### src/rtl/membus_master.sv
// rtl/membus_master.sv - initiator for the 36-bit word memory bus (read, write, read-pause-write)
module membus_master #(
    parameter int TIMEOUT = 100
) (
    input  logic        i_clk,
    input  logic        i_reset_n,
    input  logic        i_req,
    input  logic        i_rd,
    input  logic        i_wr,
    input  logic [17:0] i_addr,
    input  logic [35:0] i_wdata,
    input  logic        i_wrrs,
    output logic [35:0] o_rdata,
    output logic        o_rdone,
    output logic        o_done,
    output logic        o_nxm,
    output logic        o_busy,
    output logic [17:0] o_address,
    output logic        o_read,
    output logic        o_write,
    output logic [35:0] o_writedata,
    input  logic [35:0] i_readdata,
    input  logic        i_waitrequest
);

    localparam logic [2:0] S_IDLE  = 3'd0;
    localparam logic [2:0] S_READ  = 3'd1;
    localparam logic [2:0] S_PAUSE = 3'd2;
    localparam logic [2:0] S_WRITE = 3'd3;
    localparam logic [2:0] S_GAP   = 3'd4;

    // Counter only ever needs to hold TIMEOUT-1; the edge that would reach TIMEOUT aborts instead.
    localparam int CW = (TIMEOUT > 1) ? $clog2(TIMEOUT) : 1;
    localparam logic [CW-1:0] TMO_LAST = CW'((TIMEOUT > 0) ? TIMEOUT - 1 : 0);

    logic [2:0]    state;
    logic          rmw;
    logic [CW-1:0] tmo_cnt;
    logic          tmo_hit;

    assign tmo_hit = (TIMEOUT != 0) && (tmo_cnt == TMO_LAST);

    always_ff @(posedge i_clk or negedge i_reset_n) begin
        if (!i_reset_n) begin
            state       <= S_IDLE;
            rmw         <= 1'b0;
            tmo_cnt     <= '0;
            o_rdata     <= '0;
            o_rdone     <= 1'b0;
            o_done      <= 1'b0;
            o_nxm       <= 1'b0;
            o_busy      <= 1'b0;
            o_address   <= '0;
            o_read      <= 1'b0;
            o_write     <= 1'b0;
            o_writedata <= '0;
        end else begin
            o_rdone <= 1'b0;
            o_done  <= 1'b0;
            o_nxm   <= 1'b0;
            case (state)
                S_IDLE: begin
                    if (i_req && (i_rd || i_wr)) begin
                        o_address <= i_addr;
                        rmw       <= i_rd & i_wr;
                        tmo_cnt   <= '0;
                        o_busy    <= 1'b1;
                        if (i_rd) begin
                            state  <= S_READ;
                            o_read <= 1'b1;
                        end else begin
                            o_writedata <= i_wdata;
                            state       <= S_WRITE;
                            o_write     <= 1'b1;
                        end
                    end
                end
                S_READ: begin
                    if (!i_waitrequest) begin
                        o_rdata <= i_readdata;
                        o_rdone <= 1'b1;
                        o_read  <= 1'b0;
                        if (rmw) begin
                            state <= S_PAUSE;
                        end else begin
                            state  <= S_GAP;
                            o_done <= 1'b1;
                        end
                    end else if (tmo_hit) begin
                        // Abandon the whole access, including any pending RMW write.
                        o_rdata <= '0;
                        o_read  <= 1'b0;
                        o_done  <= 1'b1;
                        o_nxm   <= 1'b1;
                        state   <= S_GAP;
                    end else begin
                        tmo_cnt <= tmo_cnt + CW'(1);
                    end
                end
                S_PAUSE: begin
                    if (i_wrrs) begin
                        o_writedata <= i_wdata;
                        o_write     <= 1'b1;
                        tmo_cnt     <= '0;
                        state       <= S_WRITE;
                    end
                end
                S_WRITE: begin
                    if (!i_waitrequest) begin
                        o_write <= 1'b0;
                        o_done  <= 1'b1;
                        state   <= S_GAP;
                    end else if (tmo_hit) begin
                        o_write <= 1'b0;
                        o_done  <= 1'b1;
                        o_nxm   <= 1'b1;
                        state   <= S_GAP;
                    end else begin
                        tmo_cnt <= tmo_cnt + CW'(1);
                    end
                end
                S_GAP: begin
                    // One idle cycle with strobes low so responder delay counters re-arm.
                    o_busy <= 1'b0;
                    state  <= S_IDLE;
                end
                default: begin
                    o_read  <= 1'b0;
                    o_write <= 1'b0;
                    o_busy  <= 1'b0;
                    state   <= S_IDLE;
                end
            endcase
        end
    end

endmodule
### config.mk
export PLATFORM = ihp-sg13g2
export DESIGN_NAME = membus_master
export DESIGN_NICKNAME = d
export VERILOG_FILES = /design/src/rtl/membus_master.sv
export SDC_FILE = /design/constraint.sdc
export NUM_CORES = 1
export LEC_CHECK = 0
export BUFFER_PORTS_ARGS = -buffer_cell sg13g2_buf_2
export CAP_MARGIN = 20
export CORE_UTILIZATION = 45
export DETAILED_ROUTE_END_ITERATION = 6
export GPL_ROUTABILITY_DRIVEN = 0
export GPL_TIMING_DRIVEN = 1
export PLACE_DENSITY = 0.79
export SYNTH_ARGS = -nofsm -noshare
export SYNTH_HDL_FRONTEND = slang
export SYNTH_SLANG_ARGS = --single-unit
### constraint.sdc
create_clock -name i_clk -period 1.1 [get_ports i_clk]
set_clock_uncertainty 0.15 [all_clocks]
set_input_delay 0.055 -clock i_clk [delete_from_list [all_inputs] [get_ports i_clk]]
set_output_delay 0.055 -clock i_clk [all_outputs]
set_load 0.1 [all_outputs]
* After elaboration in Yosys (flattened, before gate mapping) *
Cells that the tools add are included.

storage, ports and cells
  flip-flop bits (word level) = 107
  bits of input ports = 97
  word-level logic and storage cells = 87

operators by class
  $add $sub $neg = 1
  equality and inequality tests = 14
  muxes and demuxes = 39
  bitwise gates (word level) = 4
  reductions and logical operators = 17

operators with widths
  kind                                                  number
  two-way mux 36 bit                                    5
  case mux 36 bit (2 select lines)                      1
  two-way mux 7 bit                                     4
  case mux 7 bit (3 select lines)                       1
  two-way mux 3 bit                                     6
  two-way mux 1 bit                                     16
  case mux 3 bit (4 select lines)                       1
  != test 2 bit (second input constant)                 5
  AND reduction 5 bit                                   2
  AND reduction 2 bit                                   4
  AND reduction 4 bit                                   2
  adder 7 x 1 -> 7 bit (second input constant)          1
  equality test 7 bit (second input constant)           1
  equality test 3 x 2 -> 1 bit (second input constant)  2
  != test 3 bit (second input constant)                 2
  OR reduction 3 bit                                    2
  != test 2 x 1 -> 1 bit (second input constant)        2
  case mux 1 bit (2 select lines)                       2
  case mux 1 bit (4 select lines)                       1
  OR reduction 2 bit                                    2
  equality test 3 x 1 -> 1 bit (second input constant)  1
  equality test 3 bit (second input constant)           1
  zero test 3 bit                                       1
  inverter 1 bit                                        3
  other kinds (7)                                       7

* Longest topological paths before layout *
Gate-level depths: netlist of run 1.

  depth in word-level cells = 4
  mapped depth = 7
  mapped depth without buffers = 4

* Worst setup path after synthesis of run 1 *
Ideal clock, no wire load.

  path kind = register to register
  start point = reg tmo_cnt[0]
  end point = reg o_rdata[0]
  data arrival time = 0.863 ns
  path slack = -0.036 ns
  cell stages (with the launch flop) = 8
  clock period less this slack = 1.136 ns
  path through = dfrbpq_1 -> and2_2 -> nand4_1 -> buf_4 -> a21oi_2 -> buf_8 -> buf_16 -> o21ai_1

on the way
  cells in the longest elaborated chain, start to end = 3

ends and longest elaborated chain
  element                           RTL line  text
  start, declared                   38        logic [CW-1:0] tmo_cnt;
  start signal, assigned            97        tmo_cnt <= tmo_cnt + CW'(1);
  start signal, assigned            119       tmo_cnt <= tmo_cnt + CW'(1);
  equality test 7 bit               41        assign tmo_hit = (TIMEOUT != 0) && (tmo_cnt == TMO_LAST);
  != test 2 x 1 -> 1 bit (no line)  -
  AND reduction 2 bit (no line)     -
  end signal, assigned              80        o_rdata <= i_readdata;
  end, declared                     13        output logic [35:0] o_rdata,

No other way between the ends.
A chain may end at the register's enable or synchronous reset.

* Final worst setup path of run 1 *
  start point = reg state[1]
  end point = reg tmo_cnt[5]

on the way
  cells in the longest elaborated chain, start to end = 4

ends and longest elaborated chain
  element                                                                              RTL line  text
  start, declared                                                                      36        logic [2:0] state;
  start signal, assigned                                                               45        state <= S_IDLE;
  start signal, assigned                                                               69        state <= S_READ;
  start signal, assigned                                                               73        state <= S_WRITE;
  equality test 3 x 2 -> 1 bit / equality test 3 x 1 -> 1 bit (equally long branches)  61        case (state)
  OR reduction 2 bit (no line)                                                         -
  != test 2 bit (no line), or another cell as far along                                -
  AND reduction 5 bit (no line)                                                        -

Several ways; a longest one is shown, not always the timed one.

==> results_tabular.tex, run 1 <==
\begin{tabular}{lr}
\hline
Metric & Value \\
\hline
\multicolumn{2}{l}{\textbf{Floorplan}} \\
Tap cell count & 0 \\
Width of the die & 170.7 um \\
Number of top-level design ports & 193 \\
Starting density of the core & 46.28\% \\
Vertical extent of the die & 170.7 um \\
Number of rows created at floorplan & 35 \\
Core Region & 0.01791 sq mm \\
Overall die area & 0.02914 sq mm \\
\multicolumn{2}{l}{\textbf{Worst setup path}} \\
Critical Path Start & state[1] \\
Arrival @ worst endpoint & 1260 ps \\
Critical Path RT & 1160 ps \\
Worst setup EP type & flip-flop \\
Worst path bufs/invs & 2 \\
End of the critical path & tmo\_cnt[5] \\
Series of cell instances along the critical path & nor2b\_1, a221oi\_1, buf\_1, buf\_2, nand2b\_1, nand3\_1 \\
Endpoint of the worst register-to-register path & tmo\_cnt[5] \\
Worst flop-to-flop path startpoint & state[1] \\
Number of cells traversed by the worst register-to-register path & 6 \\
Worst reg2reg setup slack & -100 ps \\
Critical-path top delay cell & sg13g2\_dfrbpq\_2 \\
Critical path depth & 6 \\
Highest fanout seen on the critical path & 7 \\
Cell class contributing the biggest share of worst-path delay & simple AND/OR/NAND/NOR gates \\
Setup crit start kind & flip-flop \\
Slowest Stage Delay on Critical Path & 230 ps \\
Critical path type & reg2reg \\
\multicolumn{2}{l}{\textbf{Routing}} \\
Total wire length & 22.48 mm \\
Total number of vias & 4324 \\
Number of violations reported at the end of detailed-routing iteration 0 & 253 \\
Final antenna-violating net count & 0 \\
Average wire per standard cell & 29.16 um \\
Post-detailed-route DRC marker count & 0 \\
Number of optimization iterations in the first detailed-route pass & 4 \\
Post-DR vias/cell & 5.608 \\
\multicolumn{2}{l}{\textbf{Global route}} \\
Total Routing Usage GR & 9.929\% \\
Via count of the first global-routing pass & 4259 \\
GRT overflow & 0 \\
Antenna violations before repair & 0 \\
Largest net degree at the start of global routing & 17 \\
Wire length of the first global-routing pass & 31.95 mm \\
\multicolumn{2}{l}{\textbf{Yosys}} \\
Yosys top cell by area & sg13g2\_dfrbpq\_1 \\
Synth Instances & 381 \\
Share of cell area taken by muxes after synthesis & 11.82\% \\
Register bit count reported by yosys & 107 \\
Fraction of post-synthesis cell area in the top cell type by area & 63.24\% \\
Complex-gate fraction of the synthesized area & 7.027\% \\
Top post-synthesis cells by count & sg13g2\_dfrbpq\_1 (107), sg13g2\_mux2\_1 (54), sg13g2\_inv\_1 (48) \\
Number of nets in the synthesized netlist & 478 \\
Post-Syn Area per Cell & 21.75 sq um \\
Number of unique standard cell types used by synthesis & 28 \\
Largest cells by area after synthesis & sg13g2\_dfrbpq\_1 (63\%), sg13g2\_mux2\_1 (12\%), sg13g2\_o21ai\_1 (4.9\%), sg13g2\_nand2\_1 (3.6\%), sg13g2\_inv\_1 (3.2\%) \\
Synthesized-area fraction occupied by and/or/nand/nor cells & 9.479\% \\
Top FF cell, synth & sg13g2\_dfrbpq\_1 \\
Portion of the post-synthesis area used by sequential elements & 63.24\% \\
Synthesized-area fraction occupied by xor and xnor cells & 0\% \\
Post-Synthesis Cell Area & 0.008288 sq mm \\
Most used standard cell by instance count after synthesis & sg13g2\_dfrbpq\_1 \\
Combinational family with the most area after synthesis & multiplexers \\
Syn. warnings & 1 \\
\multicolumn{2}{l}{\textbf{Run}} \\
Max capacitance violation total & 0 \\
\multicolumn{2}{l}{\textbf{Timing}} \\
Worst setup margin & -97.90 ps \\
Slew at the pin with the worst max-slew slack & 244.0 ps \\
RSZ-0062 raised after global routing & true \\
Share of the cycle needed by the critical path after routing & 108.9\% \\
Fmax achieved & 834.8 MHz \\
Max-fanout violation count & 1 \\
Worst rel slew slack & 90.27\% \\
Final setup vio count & 103 \\
Tmin final & 1198 ps \\
Number of max-slew violations in the final report & 0 \\
Hold violation count in the final report & 0 \\
\multicolumn{2}{l}{\textbf{Power and ir drop}} \\
Power share of the sequential group & 40.1\% \\
Relative contribution of the clock network to total power & 10.3\% \\
Switching power & 9143 uW \\
Static leakage & 0.4554 uW \\
Combinational group share of total power & 49.6\% \\
Switching share of power & 43.49\% \\
Worst supply voltage drop on vdd & 14.05 mV \\
Areal power density over the cells & 1626 mW/mm\^{}2 \\
Power Internal & 11880 uW \\
\multicolumn{2}{l}{\textbf{Min path}} \\
Worst hold path class & in2reg \\
\multicolumn{2}{l}{\textbf{Place}} \\
Worst setup timing slack at the placement stage & -89.32 ps \\
Instance area at placement & 0.01035 sq mm \\
Dpl hpwl & 14.49 mm \\
Number of port buffers & 192 \\
DP Cell Count & 626 \\
\multicolumn{2}{l}{\textbf{Layout}} \\
Flip-flop and latch area & 0.005253 sq mm \\
Layout cell share with drive strength beyond 1 & 35.80\% \\
Non-Filler Instances & 771 \\
Antenna diode instance count & 0 \\
Count of nets after finishing & 855 \\
Area used by multi-input combinational logic & 0.002386 sq mm \\
Post-route cell area & 0.01293 sq mm \\
Area grow syn2layout & 56.02\% \\
Number of fill cells in the layout & 696 \\
\multicolumn{2}{l}{\textbf{Status}} \\
Result of the run & complete, but fails checks \\
Violations in the final reports & max-fanout violations, negative setup slack \\
\multicolumn{2}{l}{\textbf{Clocking}} \\
Clock-pin slew on the worst setup and hold paths & 40 ps \\
Number of buffers on the longest clock path & 2 \\
TritonCTS Sinks & 107 \\
Total clock buffers created by CTS & 17 \\
Clock tree from TritonCTS & built \\
Maximum level of the CTS H-tree & 4 \\
Skew-Pair Late Insertion Delay & 330 ps \\
Root buffer cell & sg13g2\_buf\_4 \\
\hline
\end{tabular}
-- worst min-delay path, cell delays in order --
cell,delay [ps]
sg13g2_dlygate4sd3_1,360
sg13g2_buf_2,70
sg13g2_nand2_1,30
sg13g2_o21ai_1,40
-- how the worst min path moves through the flow --
| stage | from | to | slack, ps | cells after the start |
|---|---|---|---|---|
| 4_1_cts | i_readdata[7] | o_rdata[7] | 90 | 4 |
| 3_3_place_gp | i_readdata[35] | o_rdata[35] | 70 | 3 |
| 5_1_grt | i_addr[7] | o_address[7] | 90 | 3 |
| 2_1_floorplan | i_reset_n | o_address[0] | 0.5 | 0 |
| 6_report | i_readdata[14] | o_rdata[14] | 110 | 4 |
| 3_5_place_dp | i_readdata[7] | o_rdata[7] | 70 | 3 |
-- metal layers --
metal   up-vias  track usage, %  routed length (um)
Metal5        -               0                   0
Metal3      193           13.26                8471
Metal1     2117               -                   -
Metal4        0          0.7500                1468
Metal2     2014           27.39               12540
-- metrics by stage --
step / utilization [%] / total power, uW / hold WS [ps] / TNS, ps
final: 72.21 / 21030 / 109.2 / -4964
after global placement: 57.81 / 17850 / 66.30 / -1798
after floorplan: - / 15930 / 0.5120 / 0
after CTS: 70.58 / 20640 / 86.88 / -1033
after global routing: 72.21 / 21700 / 89.06 / -9914
after detailed placement: 57.81 / 18010 / 68.84 / -2853
-- cells in the final DEF, fill, tap and decap left out, types with 4 or more instances in the layout --
| cell | count |
|---|---|
| sg13g2_o21ai_1 | 45 |
| sg13g2_nand4_1 | 6 |
| sg13g2_buf_2 | 211 |
| sg13g2_dfrbpq_2 | 6 |
| sg13g2_dlygate4sd3_1 | 96 |
| sg13g2_inv_1 | 53 |
| sg13g2_dfrbpq_1 | 101 |
| sg13g2_nand2b_1 | 8 |
| sg13g2_and2_1 | 6 |
| sg13g2_buf_8 | 30 |
| sg13g2_buf_4 | 7 |
| sg13g2_buf_1 | 53 |
| sg13g2_nand2_1 | 38 |
| sg13g2_buf_16 | 7 |
| sg13g2_mux2_1 | 54 |
| sg13g2_nor2_1 | 7 |
| sg13g2_a21oi_1 | 8 |
| sg13g2_a221oi_1 | 4 |
-- sequential cells by signal, indices dropped and copies added, names as in the netlist, 3 cells and up --
signal / cells
tmo_cnt: 7
o_rdata: 36
o_address: 18
state: 3
o_writedata: 36
-- logic make-up (layout without fill, tap and decap cells) --
kind of cell / Yosys count / after routing
compound gates: 61 / 61
buf+inv: 68 / 458
flops: 107 / 107
mux: 54 / 54
simple gates: 91 / 91
-- power groups by stage --
stage	Clock [uW]	Sequential [uW]	Combinational, uW
3_3_place_gp	0	8350	9500
6_report	2170	8430	10400
3_5_place_dp	0	8420	9590
4_1_cts	2210	8370	10100
5_1_grt	2360	8550	10800
2_1_floorplan	0	13900	2050
-- repair_timing --
action	in CTS	in global routing
hold buffers	96	0
resized for setup	22	30
hold endpoints to repair	120	0
pin swaps	5	12
setup endpoints to repair	83	98
setup buffers	6	12
-- cell type report --
cell class,count,share of cell area [%]
multi-input combinational,206,18.45
inverter,49,2.105
sequential,107,40.62
clock inverter,5,0.2105
clock buffer,27,3.592
timing repair buffer,377,35.02
Power figures use the tool's default switching activity.
==> run 2: changes to the inputs <==
CORE_UTILIZATION = 46   (was 45)
CTS_BUF_LIST = sg13g2_buf_4 sg13g2_buf_8   (was not set)
PLACE_DENSITY = 0.81   (was 0.79)
==> run 2 against run 1 <==
The flow still finishes with violations (max-fanout violations, negative setup slack). Core utilization increased by 1.2 points. Setup slack improved by 2.7 ps. Global-route usage increased by 0.57 points. Register-to-register slack about the same. Critical path type unchanged.
==> results_tabular.tex, run 2 (synthesis results as in run 1) <==
\begin{tabular}{lr}
\hline
Metric & Value \\
\hline
\multicolumn{2}{l}{\textbf{Worst setup path}} \\
Critical-path top delay cell & sg13g2\_and3\_2 \\
Highest fanout seen on the critical path & 5 \\
Worst flop-to-flop path startpoint & state[0] \\
Endpoint of the worst register-to-register path & tmo\_cnt[6] \\
Number of cells traversed by the worst register-to-register path & 5 \\
Critical Path RT & 1150 ps \\
Setup crit start kind & flip-flop \\
Critical path type & reg2reg \\
Arrival @ worst endpoint & 1250 ps \\
Worst reg2reg setup slack & -100 ps \\
Series of cell instances along the critical path & buf\_2, nor2\_1, a221oi\_1, and3\_2, a22oi\_1 \\
Worst setup EP type & flip-flop \\
Cell class contributing the biggest share of worst-path delay & simple AND/OR/NAND/NOR gates \\
Worst path bufs/invs & 1 \\
Slowest Stage Delay on Critical Path & 260 ps \\
\multicolumn{2}{l}{\textbf{Floorplan}} \\
Number of rows created at floorplan & 35 \\
Core Region & 0.01772 sq mm \\
Starting density of the core & 46.78\% \\
Number of top-level design ports & 193 \\
Tap cell count & 0 \\
Vertical extent of the die & 169.2 um \\
Width of the die & 169.2 um \\
Overall die area & 0.02864 sq mm \\
\multicolumn{2}{l}{\textbf{Layout}} \\
Area grow syn2layout & 56.83\% \\
Layout cell share with drive strength beyond 1 & 35.35\% \\
Count of nets after finishing & 859 \\
Antenna diode instance count & 0 \\
Registers with the highest flip-flop counts & o\_rdata: 36 flops, o\_writedata: 36 flops, o\_address: 18 flops \\
Commonest non-fill, non-tap cell in the layout & sg13g2\_buf\_2 \\
Most frequent cells in the layout & sg13g2\_buf\_2 (204), sg13g2\_dfrbpq\_1 (100), sg13g2\_dlygate4sd3\_1 (96) \\
Non-Filler Instances & 775 \\
\multicolumn{2}{l}{\textbf{Timing}} \\
Slew at the pin with the worst max-slew slack & 248.3 ps \\
Max-fanout violation count & 1 \\
Worst setup margin & -95.18 ps \\
Final setup vio count & 95 \\
Tmin final & 1195 ps \\
Number of max-slew violations in the final report & 0 \\
Worst rel slew slack & 90.10\% \\
RSZ-0062 raised after global routing & true \\
Total Negative Setup Slacks & -2962 ps \\
Share of the cycle needed by the critical path after routing & 108.7\% \\
Hold violation count in the final report & 0 \\
Fmax achieved & 836.7 MHz \\
\multicolumn{2}{l}{\textbf{Global route}} \\
Wire length of the first global-routing pass & 33.50 mm \\
Largest net degree at the start of global routing & 17 \\
Total Routing Usage GR & 10.50\% \\
Via count of the first global-routing pass & 4461 \\
Antenna violations before repair & 0 \\
GRT overflow & 0 \\
\multicolumn{2}{l}{\textbf{Routing}} \\
Number of violations reported at the end of detailed-routing iteration 0 & 291 \\
Post-DR vias/cell & 5.623 \\
Number of optimization iterations in the first detailed-route pass & 4 \\
Total wire length & 22.67 mm \\
Final antenna-violating net count & 0 \\
Total number of vias & 4358 \\
Post-detailed-route DRC marker count & 0 \\
Average wire per standard cell & 29.25 um \\
\multicolumn{2}{l}{\textbf{Clocking}} \\
Number of buffers on the longest clock path & 2 \\
Clock tree from TritonCTS & built \\
Total clock buffers created by CTS & 17 \\
TritonCTS Sinks & 107 \\
Clock-pin slew on the worst setup and hold paths & 40 ps \\
Root buffer cell & sg13g2\_buf\_4 \\
Maximum level of the CTS H-tree & 4 \\
Skew-Pair Late Insertion Delay & 330 ps \\
\multicolumn{2}{l}{\textbf{Min path}} \\
HP Start & i\_req \\
Sink of the worst hold path & o\_write \\
Min-Delay Path Depth & 5 \\
Worst hold path class & in2reg \\
\multicolumn{2}{l}{\textbf{Power and ir drop}} \\
Worst supply voltage drop on vdd & 26.37 mV \\
Areal power density over the cells & 1622 mW/mm\^{}2 \\
Static leakage & 0.4477 uW \\
\multicolumn{2}{l}{\textbf{Status}} \\
Violations in the final reports & max-fanout violations, negative setup slack \\
Result of the run & complete, but fails checks \\
\multicolumn{2}{l}{\textbf{Place}} \\
Worst setup timing slack at the placement stage & -81.69 ps \\
Dpl hpwl & 14.51 mm \\
Number of port buffers & 192 \\
DP Cell Count & 634 \\
\multicolumn{2}{l}{\textbf{Run}} \\
Max capacitance violation total & 0 \\
\hline
\end{tabular}
## run 2: cell types whose count changed in the layout (fill, tap and decap cells not counted), moves of 2 or more
cell,change
sg13g2_buf_1,-2
sg13g2_buf_16,-2
sg13g2_buf_2,-7
sg13g2_buf_4,-6
sg13g2_buf_8,+11
sg13g2_inv_1,+10
## run 2: cell type report
cell class	instances	area (sq um)
Inverter	49	272.2
Clock inverter	15	81.65
Fill cell	627	4719
Clock buffer	17	391.9
Multi-Input combinational cell	206	2393
Timing Repair Buffer	381	4605
Sequential cell	107	5255
## run 2: metrics by stage
| step | hold WS [ps] | area [sq um] | utilization, % | power, uW |
|---|---|---|---|---|
| after floorplan | 0.5120 | 8295 | - | 15930 |
| after global placement | 64.41 | 10530 | 59.41 | 17990 |
| after detailed placement | 67.37 | 10530 | 59.41 | 18150 |
| after CTS | 51.92 | 12850 | 72.53 | 20790 |
| after global routing | 85.48 | 13000 | 73.36 | 21750 |
| final | 85.46 | 13000 | 73.36 | 21080 |
## run 2: worst max-delay path by stage
stage	end	depth (start not counted)	from	slack, ps
finish	tmo_cnt[6]	5	state[0]	-100
global route	tmo_cnt[6]	5	state[0]	-170
CTS	o_writedata[30]	6	state[1]	-40
detailed placement	o_writedata[13]	6	state[1]	-80
global placement	o_writedata[19]	6	state[1]	-40
floorplan	o_rdata[0]	7	tmo_cnt[0]	1
## run 2: worst min-delay path, delay by kind of cell
family / cells / cell delay (ps)
AO/OA/AOI/OAI: 2 / 200
buffers and inverters: 2 / 180
AND/OR/NAND/NOR: 1 / 100
## run 2: report_power, final
part	internal, uW	switching [uW]
Sequential	7750	678
Clock	1140	979
Combinational	3000	7540
Total	11900	9190
## run 2: repair_timing
item	CTS	global route
hold buffers	96	0
resized for setup	32	18
endpoints found under the setup margin	92	104
setup buffers	5	9
pin swaps	8	13
hold endpoints to repair	109	0
## run 2: metal layers
layer	global-route usage (%)	up-vias	wire (um)
Metal5	0	-	0
Metal4	0.2866	0	661
Metal3	14.80	122	9072
Metal2	28.53	2104	12940
Metal1	-	2132	-
==> run 3: changes to the inputs <==
CORE_UTILIZATION = 53   (was 46)
CTS_BUF_LIST = sg13g2_buf_8 sg13g2_buf_16   (was sg13g2_buf_4 sg13g2_buf_8)
PLACE_DENSITY = 0.88   (was 0.81)
clock period = 1.4 ns   (was 1.1 ns; I/O delays follow)
==> run 3 against run 2 <==
The run ends with max-fanout violations unresolved. Power decreased by 18%. Global-route usage rose by 2.9 points. Worst hold slack got worse by 80 ps. First-iteration DRC count up 45%. Setup slack improved by 130 ps. Via count grew 4.5%. Sequential power is 20% lower. Combinational power is 25% lower. Routed wire length rose by 13%. Sequential cell count is the same. Critical endpoint is now o_writedata[34]. Highest routed layer is now Metal5.
==> results_tabular.tex, run 3 (synthesis results as in run 1) <==
\begin{tabular}{lr}
\hline
Metric & Value \\
\hline
\multicolumn{2}{l}{\textbf{Layout}} \\
Post-route cell area & 0.01245 sq mm \\
Area grow syn2layout & 50.26\% \\
Registers with the highest flip-flop counts & o\_rdata: 36 flops, o\_writedata: 36 flops, o\_address: 18 flops \\
Count of nets after finishing & 814 \\
Antenna diode instance count & 0 \\
Commonest non-fill, non-tap cell in the layout & sg13g2\_buf\_2 \\
Most frequent cells in the layout & sg13g2\_buf\_2 (206), sg13g2\_dfrbpq\_1 (104), sg13g2\_dlygate4sd3\_1 (95) \\
Number of fill cells in the layout & 405 \\
End-of-flow core utilization & 82.82\% \\
Layout cell share with drive strength beyond 1 & 33.47\% \\
\multicolumn{2}{l}{\textbf{Global route}} \\
Largest net degree at the start of global routing & 17 \\
Via count of the first global-routing pass & 4415 \\
Antenna violations before repair & 0 \\
Wire length of the first global-routing pass & 37.54 mm \\
Total Routing Usage GR & 13.42\% \\
GRT overflow & 0 \\
\multicolumn{2}{l}{\textbf{Timing}} \\
Slew at the pin with the worst max-slew slack & 252.8 ps \\
Final setup vio count & 0 \\
Hold violation count in the final report & 0 \\
Worst rel slew slack & 89.92\% \\
Max-fanout violation count & 1 \\
Number of max-slew violations in the final report & 0 \\
Total Negative Setup Slacks & 0 ps \\
Share of the cycle needed by the critical path after routing & 97.44\% \\
Fin Hold WS & 5.746 ps \\
RSZ-0062 raised after global routing & false \\
Tmin final & 1364 ps \\
Fmax achieved & 733.1 MHz \\
\multicolumn{2}{l}{\textbf{Power and ir drop}} \\
Worst supply voltage drop on vdd & 28.19 mV \\
Final Power & 17200 uW \\
Static leakage & 0.3146 uW \\
Areal power density over the cells & 1381 mW/mm\^{}2 \\
\multicolumn{2}{l}{\textbf{Routing}} \\
Number of optimization iterations in the first detailed-route pass & 5 \\
Post-detailed-route DRC marker count & 0 \\
Total number of vias & 4553 \\
Average wire per standard cell & 35.43 um \\
Top sig layer & Metal5 \\
Final antenna-violating net count & 0 \\
Number of violations reported at the end of detailed-routing iteration 0 & 422 \\
Routed Metal4 length & 2.249 mm \\
Amount of wire on Metal3 after detailed routing & 9.443 mm \\
Total wire length & 25.51 mm \\
Metal2 Routed Length & 13.80 mm \\
Post-DR vias/cell & 6.324 \\
\multicolumn{2}{l}{\textbf{Floorplan}} \\
Vertical extent of the die & 160.1 um \\
Core Region & 0.01504 sq mm \\
Number of top-level design ports & 193 \\
Number of rows created at floorplan & 32 \\
Overall die area & 0.02562 sq mm \\
Starting density of the core & 55.12\% \\
Tap cell count & 0 \\
Width of the die & 160.1 um \\
\multicolumn{2}{l}{\textbf{Clocking}} \\
TritonCTS Sinks & 107 \\
Skew-Pair Late Insertion Delay & 290 ps \\
Clock tree from TritonCTS & built \\
Maximum level of the CTS H-tree & 4 \\
Total clock buffers created by CTS & 17 \\
Clock-pin slew on the worst setup and hold paths & 30 ps \\
Number of buffers on the longest clock path & 2 \\
Root buffer cell & sg13g2\_buf\_8 \\
\multicolumn{2}{l}{\textbf{Min path}} \\
Worst hold path class & in2async \\
\multicolumn{2}{l}{\textbf{Place}} \\
Number of port buffers & 192 \\
Instance area at placement & 0.01005 sq mm \\
Dpl hpwl & 14.39 mm \\
\multicolumn{2}{l}{\textbf{Worst setup path}} \\
Crit path top cell by count & sg13g2\_buf\_2 \\
Highest fanout seen on the critical path & 8 \\
Arrival @ worst endpoint & 1380 ps \\
Critical-path top delay cell & sg13g2\_dlygate4sd3\_1 \\
Setup crit start kind & input port \\
Slowest Stage Delay on Critical Path & 350 ps \\
Critical Path RT & 1420 ps \\
Series of cell instances along the critical path & dlygate4sd3\_1, buf\_2, inv\_1, and4\_1, o21ai\_1, buf\_8, buf\_2, buf\_4, mux2\_1 \\
Number of cells traversed by the worst register-to-register path & 7 \\
Critical path type & in2reg \\
Worst setup EP type & flip-flop \\
\multicolumn{2}{l}{\textbf{Status}} \\
Result of the run & complete, but fails checks \\
Violations in the final reports & max-fanout violations \\
\multicolumn{2}{l}{\textbf{Run}} \\
Max capacitance violation total & 0 \\
\hline
\end{tabular}
run 3: path summary, 6_finish.rpt:
check                            from              end  slack, ps
max reg2reg                  state[1]  o_writedata[34]         50
min in group i_clk             i_wrrs         state[0]        140
max                              i_rd  o_writedata[34]         40
min reg2reg                o_rdata[7]       o_rdata[7]        150
max in group asynchronous   i_reset_n  o_writedata[15]        730
min                         i_reset_n       o_rdata[5]          6
run 3: metal layers:
layer	up-vias	GRT usage, %
Metal3	300	16.74
Metal4	4	1.521
Metal1	2026	-
Metal2	2223	38.27
Metal5	-	0
run 3: cell type report:
class,instances,area (sq um),share of cell area (%)
Sequential cell,107,5247,42.13
Timing Repair Buffer,336,3796,30.48
Multi-Input combinational cell,206,2362,18.97
Clock buffer,17,749.3,6.017
Inverter,49,272.2,2.185
Clock inverter,5,27.22,0.2185
run 3: repair_timing:
item                                    CTS  global route
pin swaps                                 1             5
hold buffers                             95             0
hold endpoints to repair                 96             0
resized for setup                         1            12
endpoints found under the setup margin   12            54
setup buffers                             1             2
gates cloned                              0             0
run 3: worst max-delay path, delay by kind of cell:
kind                   cells  cell delay (ps)
and+or+nand+nor            1              100
AOI/OAI and AO/OA          1              140
muxes                      1              190
buffers and inverters      6              880
run 3: per-stage QoR:
stage	instances	worst slack, ps
floorplan	381	264.2
global placement	599	63.34
detailed placement	600	-44.97
CTS	718	13.94
global route	720	5.170
finish	720	35.90
run 3: report_power, final:
part | switching [uW] | total (uW) | internal [uW]
clock | 913 | 2630 | 1720
sequential | 627 | 6720 | 6090
combinational | 5930 | 7850 | 1920
total | 7470 | 17200 | 9730
